### src/rtl/arm_fetch.sv
// ARM instruction fetch: owns fetch PC, single-outstanding word reads,
// prefetch FIFO towards the decoder, redirect flush and halt.
module arm_fetch #(
  parameter logic [31:0] RESET_PC = 32'h0000_0000,
  parameter int          DEPTH    = 2
) (
  input  logic        clk,
  input  logic        rst,
  output logic        mem_req,
  output logic [31:0] mem_addr,
  input  logic        mem_ack,
  input  logic [31:0] mem_rdata,
  output logic [31:0] inst,
  output logic [31:0] inst_pc,
  output logic        inst_valid,
  input  logic        inst_ready,
  input  logic        redirect,
  input  logic [31:0] redirect_pc,
  input  logic        halt
);

  localparam int AW = $clog2(DEPTH);
  localparam logic [AW:0] DEPTH_C = DEPTH[AW:0];

  typedef enum logic [1:0] {
    IDLE,
    BUSY,
    DROP
  } state_e;

  state_e      state_q, state_d;
  logic        mem_req_q, mem_req_d;
  logic [31:0] mem_addr_q, mem_addr_d;
  logic [31:0] fetch_pc_q, fetch_pc_d;
  logic [AW:0] count_q, count_d;
  logic [AW:0] cnt_nxt;
  logic [AW-1:0] rd_ptr_q, wr_ptr_q;
  logic [31:0] data_q [DEPTH];
  logic [31:0] pc_q [DEPTH];

  logic        ack, pop, push, issue_ok;
  logic [31:0] tgt;

  always_comb begin
    ack      = mem_req_q & mem_ack;
    pop      = (count_q != '0) & inst_ready;
    push     = ack & (state_q == BUSY) & ~redirect;
    tgt      = {redirect_pc[31:2], 2'b00};
    cnt_nxt  = count_q + (AW+1)'(push) - (AW+1)'(pop);
    issue_ok = ~halt & (cnt_nxt < DEPTH_C);

    state_d    = state_q;
    mem_addr_d = mem_addr_q;
    fetch_pc_d = fetch_pc_q;
    count_d    = cnt_nxt;

    if (redirect) begin
      count_d    = '0;
      fetch_pc_d = tgt;
      // A request still in flight must finish before the target goes out
      if (state_q != IDLE && !ack) begin
        state_d = DROP;
      end else if (!halt) begin
        state_d    = BUSY;
        mem_addr_d = tgt;
      end else begin
        state_d = IDLE;
      end
    end else begin
      if (push) fetch_pc_d = fetch_pc_q + 32'd4;
      unique case (state_q)
        IDLE: begin
          if (issue_ok) begin
            state_d    = BUSY;
            mem_addr_d = fetch_pc_q;
          end
        end
        BUSY, DROP: begin
          if (ack) begin
            if (issue_ok) begin
              state_d    = BUSY;
              mem_addr_d = fetch_pc_d;
            end else begin
              state_d = IDLE;
            end
          end
        end
        default: state_d = IDLE;
      endcase
    end

    mem_req_d = (state_d != IDLE);
  end

  always_ff @(posedge clk) begin
    if (rst) begin
      state_q    <= IDLE;
      mem_req_q  <= 1'b0;
      mem_addr_q <= RESET_PC;
      fetch_pc_q <= RESET_PC;
      count_q    <= '0;
    end else begin
      state_q    <= state_d;
      mem_req_q  <= mem_req_d;
      mem_addr_q <= mem_addr_d;
      fetch_pc_q <= fetch_pc_d;
      count_q    <= count_d;
    end
  end

  always_ff @(posedge clk) begin
    if (rst) begin
      rd_ptr_q <= '0;
      wr_ptr_q <= '0;
      for (int i = 0; i < DEPTH; i++) begin
        data_q[i] <= '0;
        pc_q[i]   <= '0;
      end
    end else if (redirect) begin
      rd_ptr_q <= '0;
      wr_ptr_q <= '0;
    end else begin
      if (push) begin
        data_q[wr_ptr_q] <= mem_rdata;
        pc_q[wr_ptr_q]   <= fetch_pc_q;
        wr_ptr_q         <= wr_ptr_q + 1'b1;
      end
      if (pop) rd_ptr_q <= rd_ptr_q + 1'b1;
    end
  end

  assign mem_req    = mem_req_q;
  assign mem_addr   = mem_addr_q;
  assign inst       = data_q[rd_ptr_q];
  assign inst_pc    = pc_q[rd_ptr_q];
  assign inst_valid = (count_q != '0);

endmodule

### config.mk
export PLATFORM = ihp-sg13g2
export DESIGN_NAME = arm_fetch
export DESIGN_NICKNAME = d
export VERILOG_FILES = /design/src/rtl/arm_fetch.sv
export SDC_FILE = /design/constraint.sdc
export NUM_CORES = 1
export LEC_CHECK = 0
export ABC_CLOCK_PERIOD_IN_PS = 2380
export BUFFER_PORTS_ARGS = -buffer_cell sg13g2_buf_2
export CAP_MARGIN = 20
export CORE_MARGIN = 20
export CORE_UTILIZATION = 60
export CTS_CLUSTER_SIZE = 8
export DETAILED_ROUTE_END_ITERATION = 16
export PLACE_DENSITY = 0.86
export REMOVE_ABC_BUFFERS = 1
export SETUP_SLACK_MARGIN = 0.2
export SLEW_MARGIN = 10
export SYNTH_ARGS = -nofsm -noshare
export SYNTH_HDL_FRONTEND = slang
export SYNTH_SLANG_ARGS = --single-unit
### constraint.sdc
create_clock -name clk -period 2.38 [get_ports clk]
set_clock_uncertainty 0.1 [all_clocks]
set_input_delay 0.238 -clock clk [delete_from_list [all_inputs] [get_ports clk]]
set_output_delay 0.238 -clock clk [all_outputs]
set_load 0.01 [all_outputs]
==> metrics.md, run 1 <==
| Metric | Value |
|---|---|
| Initial antenna violation count | 0 |
| Inserted Clock Buffers | 49 |
| First-pass GRT wire length | 59700 um |
| Min-Delay Path Depth | 3 |
| Clock tree buffer depth | 3 |
| Metal2 WL | 19800 um |
| Setup tns final | 0 ps |
| R2R Path End | data_q[1][11] |
| Inst Count DP | 1345 |
| WHS Endpoint | fetch_pc_q[7] |
| Max-fanout violation count | 1 |
| Startpoint types | flop |
| GP Congestion | 0.569 |
| Average routed wire per standard cell | 26.7 um |
| P_leak | 541 nW |
| Die H | 209 um |
| Core ar. | 0.0281 sq mm |
| Hold Path Origin | redirect_pc[7] |
| Dpl ws | 544 ps |
| Reg clk slew, reported paths | 30 ps |
| Number of port buffers | 161 |
| Final setup viols | 0 |
| Slew HR | 81.9% |
| Die width | 209 um |
| CTS tree | built |
| Fin crit period | 1930 ps |
| Yosys warns | 1 |
| Hold/Removal Path Class | primary input to flop |
| Vias per inst | 5.82 |
| Synth Register Bits | 192 |
| Diodes inserted | 0 |
| Post-CTS Setup Bufs | 0 |
| Cell Area, Synth | 0.0172 sq mm |
| Std cell rows | 44 |
| Pwr dens | 359 mW/mm^2 |
| GR Overflow Total | 0 |
| Crit path kind | flop to output port |
| Hpwl dp | 26700 um |
| Worst r2r path cells | 9 |
| DR WL Metal4 | 2010 um |
| VDD IR max | 0.00692 V |
| Worst-Skew Late Latency | 370 ps |
| Maximum Capacitance Violations | 0 |
| Synth unique cells | 35 |
| Failing checks | fanout limit |
| Syn_area_per_cell | 17.6 sq um |
| Root Buffer | buf_8 |
| Post_cts resized | 0 |
| Vias in the first global route | 8571 |
| Commonest cells after routing, fill and taps aside | 192 x dfrbpq_1, 192 x tiehi, 167 x buf_2 |
| Share of cells above drive strength 1 | 15.7% |
| Synth Instances | 976 |
| Initial drt markers | 556 |
| Sequential element share of the synthesized area | 54.6% |
| Residual DRC | 0 |
| Period utilization | 81.0% |
| Design Area, Final | 0.0220 sq mm |
| Via count | 8351 |
| Clock sink total | 192 |
| Metal3 wire length | 16400 um |
| Unrepaired setup endpoints after global routing | false |
| Synthesis-to-finish area growth | 28.0% |
| Final hold vios | 0 |
| Slew Viols, Final | 0 |
| Final ANT Viol Nets | 0 |
| Slew @ Worst Pin | 453 ps |
| WP data required | 2040 ps |
| I/O pin count | 168 |
| F_max | 0.519 GHz |
| Final WL | 38300 um |
| FF-to-FF Start | state_q[0] |
| Crit path arrival time | 1590 ps |
| Placed cell areas | 0.0199 sq mm |
| Status | finished with violations |
| GRT Overall Usage | 11.6% |
| Register-to-register setup slack | 550 ps |
| Largest net degree at the start of global routing | 17 |
| Tap cells | 0 |
| DIE AREA | 0.0438 sq mm |
| Initial Util | 61.3% |
| Max Fanout on Critical Path | 7 |
| Min setup slack post-route | 452 ps |
| Final Non-Filler Cells | 1435 |
| Nets | 1507 |
| H-tree levels | 5 |
| Crit end category | output port |
| # hold bufs at CTS | 41 |
| DR pass1 iterations | 5 |
stage by stage:
step / hold slack (ps) / util, % / total power [mW]
detailed placement: 179 / 70.7 / 4.90
global route: 7.00 / 78.4 / 8.11
CTS: 4.26 / 78.4 / 7.90
floorplan: 172 / - / 4.72
global placement: 178 / 70.7 / 4.89
finish: 20.5 / 78.4 / 7.92
flip-flops by register name, indices dropped and copies added (netlist names), named ones only:
name	count
data_q	64
pc_q	60
mem_req	1
rd_ptr_q	1
wr_ptr_q	1
fetch_pc_q	30
state_q	2
mem_addr	30
count_q	2
how the worst max path moves through the flow:
stage               endpoint  startpoint  slack (ps)  cells after the start
3_3_place_gp   data_q[0][22]    redirect         560                      9
4_1_cts             inst[23]        flop         430                      5
3_5_place_dp   data_q[0][19]    redirect         540                      9
5_1_grt             inst[23]        flop         350                      5
2_1_floorplan   data_q[0][0]    redirect        -750                      5
6_report            inst[23]        flop         450                      5
cell families (layout without fill, tap and decap cells):
| kind of cell | count (synthesis) | after routing | synth area share [%] |
|---|---|---|---|
| and+or+nand+nor | 313 | 313 | 15.7 |
| DFF | 192 | 192 | 54.6 |
| muxes | 77 | 77 | 8.12 |
| AOI/OAI and AO/OA | 192 | 192 | 10.9 |
| buffers and inverters | 175 | 440 | 8.43 |
| xor gates and xnor gates | 25 | 25 | 2.11 |
| other | 2 | 196 | 0.0843 |
power by group:
part / total (mW) / internal [mW] / switching [mW]
clock network: 3.00 / 1.99 / 1.00
logic: 0.404 / 0.173 / 0.231
registers: 4.52 / 4.47 / 0.0459
critical path, stage by stage, from the launching register on:
cell	delay [ps]
dfrbpq_1	280
buf_1	230
buf_1	180
buf_1	220
mux2_1	220
buf_2	90
cell usage after synthesis, drive strengths merged:
cell type,instances,area share (%)
a21oi,30,1.6
inv,84,2.7
and2,19,1.0
xor2,9,0.76
a22oi,64,4.0
mux2,77,8.1
a221oi,2,0.17
a21o,2,0.15
nor2b,17,0.94
nand2b,7,0.37
tiehi,1,0.042
or4,2,0.17
xnor2,16,1.3
dfrbpq,192,55
and4,3,0.26
buf,91,5.8
nand2,156,6.6
nor2,23,0.97
nor4,15,1.3
nand3b,1,0.074
and3,10,0.74
or2,6,0.32
o21ai,94,5.0
tielo,1,0.042
nor3,10,0.57
nand3,30,1.6
nand4,14,0.89
per-layer routing:
metal,part of all wire [%],global-route usage (%)
Metal5,0.086,0
Metal2,52,30.0
Metal3,43,17.8
Metal4,5.2,0.211
cell type report:
type / count / area (sq um)
clock buffers: 49 / 1500
fillers: 1098 / 6060
inverters: 84 / 457
multi-input cells: 607 / 6340
flip-flops and latches: 192 / 9410
tie cells: 196 / 1420
repair buffers: 307 / 2900
(Power assumes the default switching activity.)
==> inputs of run 2 (changes only) <==
--- a/config.mk
+++ b/config.mk
@@ -5,14 +5,15 @@
 export SDC_FILE = /design/constraint.sdc
 export NUM_CORES = 1
 export LEC_CHECK = 0
-export ABC_CLOCK_PERIOD_IN_PS = 2380
+export ABC_AREA = 1
+export ABC_CLOCK_PERIOD_IN_PS = 1900
 export BUFFER_PORTS_ARGS = -buffer_cell sg13g2_buf_2
 export CAP_MARGIN = 20
 export CORE_MARGIN = 20
-export CORE_UTILIZATION = 60
+export CORE_UTILIZATION = 56
 export CTS_CLUSTER_SIZE = 8
 export DETAILED_ROUTE_END_ITERATION = 16
-export PLACE_DENSITY = 0.86
+export PLACE_DENSITY = 0.82
 export REMOVE_ABC_BUFFERS = 1
 export SETUP_SLACK_MARGIN = 0.2
 export SLEW_MARGIN = 10
==> constraint.sdc (replaced) <==
create_clock -name clk -period 1.9 [get_ports clk]
set_clock_uncertainty 0.1 [all_clocks]
set_input_delay 0.19 -clock clk [delete_from_list [all_inputs] [get_ports clk]]
set_output_delay 0.19 -clock clk [all_outputs]
set_load 0.01 [all_outputs]
==> metrics.md, run 2 <==
| Metric | Value |
|---|---|
| Hold/Removal Path Class | primary input to flop (unchanged) |
| GR Overflow Total | 0 (unchanged) |
| Clock tree buffer depth | 3 (unchanged) |
| Average routed wire per standard cell | 25.5 um (was 26.7 um) |
| Fillers | 952 (was 1098) |
| Biggest registers after layout | data_q: 64 flops, pc_q: 60 flops (unchanged) |
| Crit path kind | flop to flop (was flop to output port) |
| GRT Overall Usage | 11.3% (was 11.6%) |
| Number of port buffers | 161 (unchanged) |
| Vias in the first global route | 7997 (was 8571) |
| Unrepaired setup endpoints after global routing | true (was false) |
| Placed cell areas | 0.0192 sq mm (was 0.0199 sq mm) |
| Vias per inst | 5.37 (was 5.82) |
| Synth Register Bits | 192 (unchanged) |
| Final ANT Viol Nets | 0 (unchanged) |
| Max Fanout on Critical Path | 3 (was 7) |
| Final hold vios | 0 (unchanged) |
| Synthesis-to-finish area growth | 42.1% (was 28.0%) |
| Synth Instances | 911 (was 976) |
| Most common cell in the netlist | dfrbpq_1 (unchanged) |
| Maximum Capacitance Violations | 0 (unchanged) |
| Sequential element share of the synthesized area | 59.6% (was 54.6%) |
| GP Congestion | 0.548 (was 0.569) |
| Die H | 208 um (was 209 um) |
| Multi-input gate area | 0.00558 sq mm (was 0.00634 sq mm) |
| Startpoint types | flop (unchanged) |
| Tap cells | 0 (unchanged) |
| Crit path arrival time | 2320 ps (was 1590 ps) |
| Synth top cells by count | 192 x dfrbpq_1, 170 x o21ai_1, 154 x nand2_1 (was 192 x dfrbpq_1, 155 x nand2_1, 94 x o21ai_1) |
| Inserted Clock Buffers | 49 (unchanged) |
| Via count | 7906 (was 8351) |
| Share of cells above drive strength 1 | 21.0% (was 15.7%) |
| Final WL | 37600 um (was 38300 um) |
| Failing checks | fanout limit, setup timing (was fanout limit) |
| I/O pin count | 168 (unchanged) |
| WP data required | 2050 ps (was 2040 ps) |
| Storage cell area | 0.00941 sq mm (about the same) |
| DIE AREA | 0.0432 sq mm (was 0.0438 sq mm) |
| F_max | 0.459 GHz |
| Die width | 208 um (was 209 um) |
| Slew HR | 88.6% (was 81.9%) |
| Std cell rows | 43 (was 44) |
| Top FF cell, synth | dfrbpq_1 (unchanged) |
| Nets | 1545 (was 1507) |
| Setup tns final | -4030 ps (was 0 ps) |
| Diodes inserted | 0 (unchanged) |
| P_leak | 496 nW (was 541 nW) |
| Commonest cells after routing, fill and taps aside | 192 x tiehi, 191 x dfrbpq_1, 181 x buf_2 (was 192 x dfrbpq_1, 192 x tiehi, 167 x buf_2) |
| Initial antenna violation count | 0 (unchanged) |
| DR pass1 iterations | 5 (unchanged) |
| Initial drt markers | 406 (was 556) |
| Largest Register | data_q (unchanged) |
| Design Area, Final | 0.0224 sq mm (was 0.0220 sq mm) |
| Period utilization | 115% |
| Synth unique cells | 24 (was 35) |
| Slew Viols, Final | 0 (unchanged) |
| Final setup viols | 24 (was 0) |
| Residual DRC | 0 (unchanged) |
| Root Buffer | buf_8 (unchanged) |
| Cell Area, Synth | 0.0158 sq mm (was 0.0172 sq mm) |
| Most common cell after layout, fill and taps aside | tiehi |
| Largest cells by area after synthesis | dfrbpq_1 60%, o21ai_1 9.8%, mux2_1 7.1% (was dfrbpq_1 55%, mux2_1 8.1%, nand2_1 6.5%) |
| Hpwl dp | 25500 um (was 26700 um) |
| Slew @ Worst Pin | 287 ps (was 453 ps) |
| Worst-Skew Late Latency | 370 ps (about the same) |
| Status | finished with violations (unchanged) |
| H-tree levels | 5 (unchanged) |
| Core ar. | 0.0272 sq mm (was 0.0281 sq mm) |
| Largest register FFs | 64 (unchanged) |
| Dpl ws | -294 ps (was 544 ps) |
| Yosys warns | 1 (unchanged) |
| Area leader, netlist | dfrbpq_1 (unchanged) |
| Crit end category | flop (was output port) |
| Reg clk slew, reported paths | 30 ps (about the same) |
| Pwr dens | 452 mW/mm^2 (was 359 mW/mm^2) |
| Max-fanout violation count | 1 (unchanged) |
| Clock sink total | 192 (unchanged) |
| First-pass GRT wire length | 55300 um (was 59700 um) |
| Fin crit period | 2180 ps |
| Syn_area_per_cell | 17.3 sq um (was 17.6 sq um) |
| Top-area cell type share of the netlist area | 59.6% (was 54.6%) |
| Largest net degree at the start of global routing | 17 (unchanged) |
| Initial Util | 58.0% (was 61.3%) |
| CTS tree | built (unchanged) |
| Min setup slack post-route | -278 ps (was 452 ps) |
| VDD IR max | 0.00909 V (was 0.00692 V) |
| Post-layout util | 82.3% (was 78.4%) |
run 2: metrics by stage:
step / total power [mW] / hold slack (ps) / cells
after floorplan: 5.94 / 143 / 1046
after global placement: 6.20 / 169 / 1329
after detailed placement: 6.22 / 178 / 1330
after CTS: 10.0 / 6.50 / 1458
after global routing: 10.4 / 39.8 / 1473
final: 10.1 / 38.2 / 1473
run 2: per-layer routing:
| layer | global-route usage, % | vias to the layer above | wire (um) |
|---|---|---|---|
| Metal1 | - | 4079 | - |
| Metal2 | 29.3 | 3556 | 20400 |
| Metal3 | 17.0 | 267 | 15600 |
| Metal4 | 0.301 | 4 | 1570 |
| Metal5 | 0 | - | 15 |
run 2: path summary, 6_finish.rpt:
path	from	end	slack (ps)	depth (start not counted)
max reg2reg	mem_req	mem_addr[27]	-280	16
max	mem_req	mem_addr[27]	-280	16
min reg2reg	pc_q[0][15]	pc_q[0][15]	190	2
min	redirect_pc[21]	fetch_pc_q[21]	40	4
run 2: final cells by class:
| class | count | share of cell area (%) |
|---|---|---|
| sequential | 192 | 42.0 |
| tie | 196 | 6.35 |
| multi-input combinational | 565 | 24.9 |
| timing repair buffer | 378 | 17.7 |
| clock buffer | 49 | 6.71 |
| inverter | 93 | 2.36 |
run 2: cells by family (layout without fill, tap and decap cells):
group | count (synthesis) | count (layout) | share of synthesized area [%]
simple gates | 265 | 265 | 13.0
compound gates | 231 | 231 | 13.5
flops | 192 | 192 | 59.6
buf+inv | 152 | 520 | 6.03
mux | 62 | 62 | 7.13
xor+xnor | 7 | 7 | 0.644
other cells | 2 | 196 | 0.0920
run 2: what timing repair did:
| item | CTS | global route |
|---|---|---|
| resized for setup | 30 | 68 |
| pin swaps | 11 | 14 |
| endpoints found under the setup margin | 65 | 92 |
| hold buffers | 62 | 0 |
| endpoints found under the hold margin | 113 | 0 |
| setup buffers | 17 | 15 |
| gates cloned | 0 | 0 |
run 2: power by group:
part	switching (mW)	internal, mW
logic	0.372	0.334
clock network	1.25	2.50
registers	0.0541	5.63
run 2: critical path, cell delays in order (launching register included):
cell and delay, ps:
dfrbpq_1 180, nand2_2 50, nor2_2 80, nand4_1 120, buf_2 120, nor3_2 90
nand4_1 170, nor3_2 110, nand4_1 170, nor3_2 160, buf_2 120, nand2_2 50
nor2_2 90, nand2_2 80, o21ai_1 140, a22oi_1 120, a21oi_1 100
==> inputs of run 3 (changes only) <==
--- a/config.mk
+++ b/config.mk
@@ -14,7 +14,6 @@
 export CTS_CLUSTER_SIZE = 8
 export DETAILED_ROUTE_END_ITERATION = 16
 export PLACE_DENSITY = 0.82
-export REMOVE_ABC_BUFFERS = 1
 export SETUP_SLACK_MARGIN = 0.2
 export SLEW_MARGIN = 10
 export SYNTH_ARGS = -nofsm -noshare
==> metrics.md, run 3 (synthesized netlist as in run 2, its figures left out) <==
| Metric | Value |
|---|---|
| Inst Count DP | 1316 (was 1330) |
| Initial drt markers | 421 (was 406) |
| VDD IR max | 0.00779 V (was 0.00909 V) |
| I/O pin count | 168 (unchanged) |
| FF-to-FF Start | state_q[1] (was mem_req) |
| Diodes inserted | 0 (unchanged) |
| H-tree levels | 5 (unchanged) |
| Max-fanout violation count | 1 (unchanged) |
| Crit path launch | state_q[1] (was mem_req) |
| Vias per inst | 5.45 (was 5.37) |
| Die H | 208 um (unchanged) |
| Number of port buffers | 161 (unchanged) |
| Stages on worst setup path | 23 (was 16) |
| Crit path arrival time | 2380 ps (was 2320 ps) |
| Final WL | 36600 um (was 37600 um) |
| GR Overflow Total | 0 (unchanged) |
| DR pass1 iterations | 5 (unchanged) |
| Reg clk slew, reported paths | 30 ps (about the same) |
| R2R Path End | fetch_pc_q[16] (was mem_addr[27]) |
| Average routed wire per standard cell | 25.0 um (was 25.5 um) |
| Metal3 wire length | 15500 um (was 15600 um) |
| Hpwl dp | 24900 um (was 25500 um) |
| Final hold vios | 0 (unchanged) |
| DIE AREA | 0.0432 sq mm (unchanged) |
| Hold/Removal Path Class | primary input to flop (unchanged) |
| Min Hold Slack | 24.5 ps (was 38.2 ps) |
| Crit end category | flop (unchanged) |
| Max Fanout on Critical Path | 3 (unchanged) |
| Largest register FFs | 64 (unchanged) |
| Std cell rows | 43 (unchanged) |
| GP Congestion | 0.529 (was 0.548) |
| F_max | 0.446 GHz (was 0.459 GHz) |
| Buffer and inverter count on the worst path | 12 (was 2) |
| CP max stage delay | 180 ps (about the same) |
| Fin crit period | 2240 ps (was 2180 ps) |
| Initial antenna violation count | 0 (unchanged) |
| Tap cells | 0 (unchanged) |
| Period utilization | 118% (was 115%) |
| Largest Register | data_q (unchanged) |
| Worst path cell trace | inv_2 -> nand2_2 -> nor2_2 -> nand4_1 -> buf_2 -> nor3_2 -> nand4_1 -> nor3_2 -> buf_1 -> buf_1 -> buf_1 -> buf_1 -> buf_1 -> buf_1 -> buf_1 -> buf_2 -> inv_4 -> nor2_2 -> nand2_2 -> buf_1 -> a21oi_2 -> a21oi_2 -> nor2_1 (was nand2_2 -> nor2_2 -> nand4_1 -> buf_2 -> nor3_2 -> nand4_1 -> nor3_2 -> nand4_1 -> nor3_2 -> buf_2 -> nand2_2 -> nor2_2 -> nand2_2 -> o21ai_1 -> a22oi_1 -> a21oi_1) |
| P_leak | 511 nW (was 496 nW) |
| Vias in the first global route | 8062 (was 7997) |
| Top metal layer carrying routed signals | Metal4 (was Metal5) |
| Root Buffer | buf_8 (unchanged) |
| Largest net degree at the start of global routing | 17 (unchanged) |
| Synthesis-to-finish area growth | 40.6% (was 42.1%) |
| Cell mode on critical path | buf_1 |
| Dpl ws | -295 ps (was -294 ps) |
| Clock tree buffer depth | 3 (unchanged) |
| Metal2 WL | 19800 um (was 20400 um) |
| Clock sink total | 192 (unchanged) |
| Residual DRC | 0 (unchanged) |
| Final ANT Viol Nets | 0 (unchanged) |
| CTS tree | built (unchanged) |
| Initial Util | 58.0% (unchanged) |
| Final Non-Filler Cells | 1464 (was 1473) |
| GRT Overall Usage | 10.8% (was 11.3%) |
| Most common cell after layout, fill and taps aside | tiehi (unchanged) |
| Family with the most delay on the worst path | simple AND/OR/NAND/NOR gates (unchanged) |
| Register-to-register setup slack | -340 ps (was -280 ps) |
| Power consumption | 10.1 mW (about the same) |
| Final setup viols | 38 (was 24) |
| Crit path capture | fetch_pc_q[16] (was mem_addr[27]) |
| Worst-Skew Late Latency | 380 ps (was 370 ps) |
| Via count | 7977 (was 7906) |
| Status | finished with violations (unchanged) |
| Pwr dens | 454 mW/mm^2 (was 452 mW/mm^2) |
| Unrepaired setup endpoints after global routing | true (unchanged) |
| Biggest registers after layout | data_q: 64 flops, pc_q: 60 flops (unchanged) |
| Share of cells above drive strength 1 | 21.2% (was 21.0%) |
| Min setup slack post-route | -340 ps (was -278 ps) |
| Crit path kind | flop to flop (unchanged) |
| Failing checks | fanout limit, setup timing (unchanged) |
| Worst r2r path cells | 23 (was 16) |
| Fillers | 922 (was 952) |
| First-pass GRT wire length | 53400 um (was 55300 um) |
| Slowest cell on crit path | dfrbpq_1 (unchanged) |
| Startpoint types | flop (unchanged) |
| Inserted Clock Buffers | 49 (unchanged) |
| Slew @ Worst Pin | 416 ps (was 287 ps) |
| Slew HR | 83.4% (was 88.6%) |
| Commonest cells after routing, fill and taps aside | 192 x tiehi, 190 x dfrbpq_1, 189 x buf_2 (was 192 x tiehi, 191 x dfrbpq_1, 181 x buf_2) |
| DR WL Metal4 | 1290 um (was 1570 um) |
| WP data required | 2040 ps (was 2050 ps) |
| Core ar. | 0.0272 sq mm (unchanged) |
| Maximum Capacitance Violations | 0 (unchanged) |
| Die width | 208 um (unchanged) |
| Nets | 1535 (was 1545) |
| Slew Viols, Final | 0 (unchanged) |
-- run 3: cell types whose count changed in the layout (fill, tap and decap cells not counted), sizes merged --
cell / change
dlygate4sd3: -5
buf: -4
-- run 3: per-stage QoR --
stage / setup TNS, ps / cell area, sq um / utilization, %
2_1_floorplan: -2190 / 17200 / -
3_3_place_gp: -2600 / 19100 / 70.1
3_5_place_dp: -5230 / 19100 / 70.1
4_1_cts: -3890 / 21800 / 80.0
5_1_grt: -12840 / 22200 / 81.5
6_report: -7010 / 22200 / 81.5
-- run 3: how the worst min path moves through the flow --
stage / slack [ps] / cells after the start / from / end
6_report: 20 / 3 / redirect_pc[13] / fetch_pc_q[13]
5_1_grt: 2 / 3 / redirect_pc[22] / fetch_pc_q[22]
4_1_cts: 0.02 / 3 / redirect_pc[22] / fetch_pc_q[22]
3_5_place_dp: 180 / 1 / rd_ptr_q / flop
3_3_place_gp: 180 / 1 / rd_ptr_q / rd_ptr_q
2_1_floorplan: 160 / 1 / rd_ptr_q / flop
-- run 3: layout make-up --
class | count | area [sq um] | area share, %
flip-flops and latches | 192 | 9410 | 42.4
multi-input cells | 565 | 5600 | 25.2
repair buffers | 368 | 3720 | 16.8
clock buffers | 50 | 1510 | 6.81
tie cells | 196 | 1420 | 6.41
inverters | 93 | 521 | 2.35
-- run 3: power breakdown --
part / switching, mW / total (mW) / internal, mW
logic: 0.359 / 0.643 / 0.284
registers: 0.0512 / 5.68 / 5.63
clock network: 1.26 / 3.76 / 2.50
total: 1.67 / 10.1 / 8.42
-- run 3: timing repair --
| item | in CTS | in global routing |
|---|---|---|
| hold endpoints to repair | 106 | 0 |
| setup endpoints to repair | 57 | 91 |
| pin swaps | 10 | 14 |
| setup buffers | 18 | 23 |
| gates resized for setup | 25 | 43 |
| hold buffers | 57 | 0 |
-- run 3: metal layers --
metal,up-vias,track usage [%]
Metal5,-,0
Metal4,0,0.0935
Metal3,212,16.8
Metal2,3706,27.4
Metal1,4059,-
-- run 3: worst register-to-register path: stages, from the launching register on --
cell and delay [ps]:
dfrbpq_1 180, inv_2 30, nand2_2 50, nor2_2 80, nand4_1 100, buf_2 110, nor3_2 80, nand4_1 180
nor3_2 120, buf_1 100, buf_1 70, buf_1 60, buf_1 70, buf_1 60, buf_1 60, buf_1 70
buf_2 90, inv_4 30, nor2_2 100, nand2_2 80, buf_1 90, a21oi_2 70, a21oi_2 60, nor2_1 80
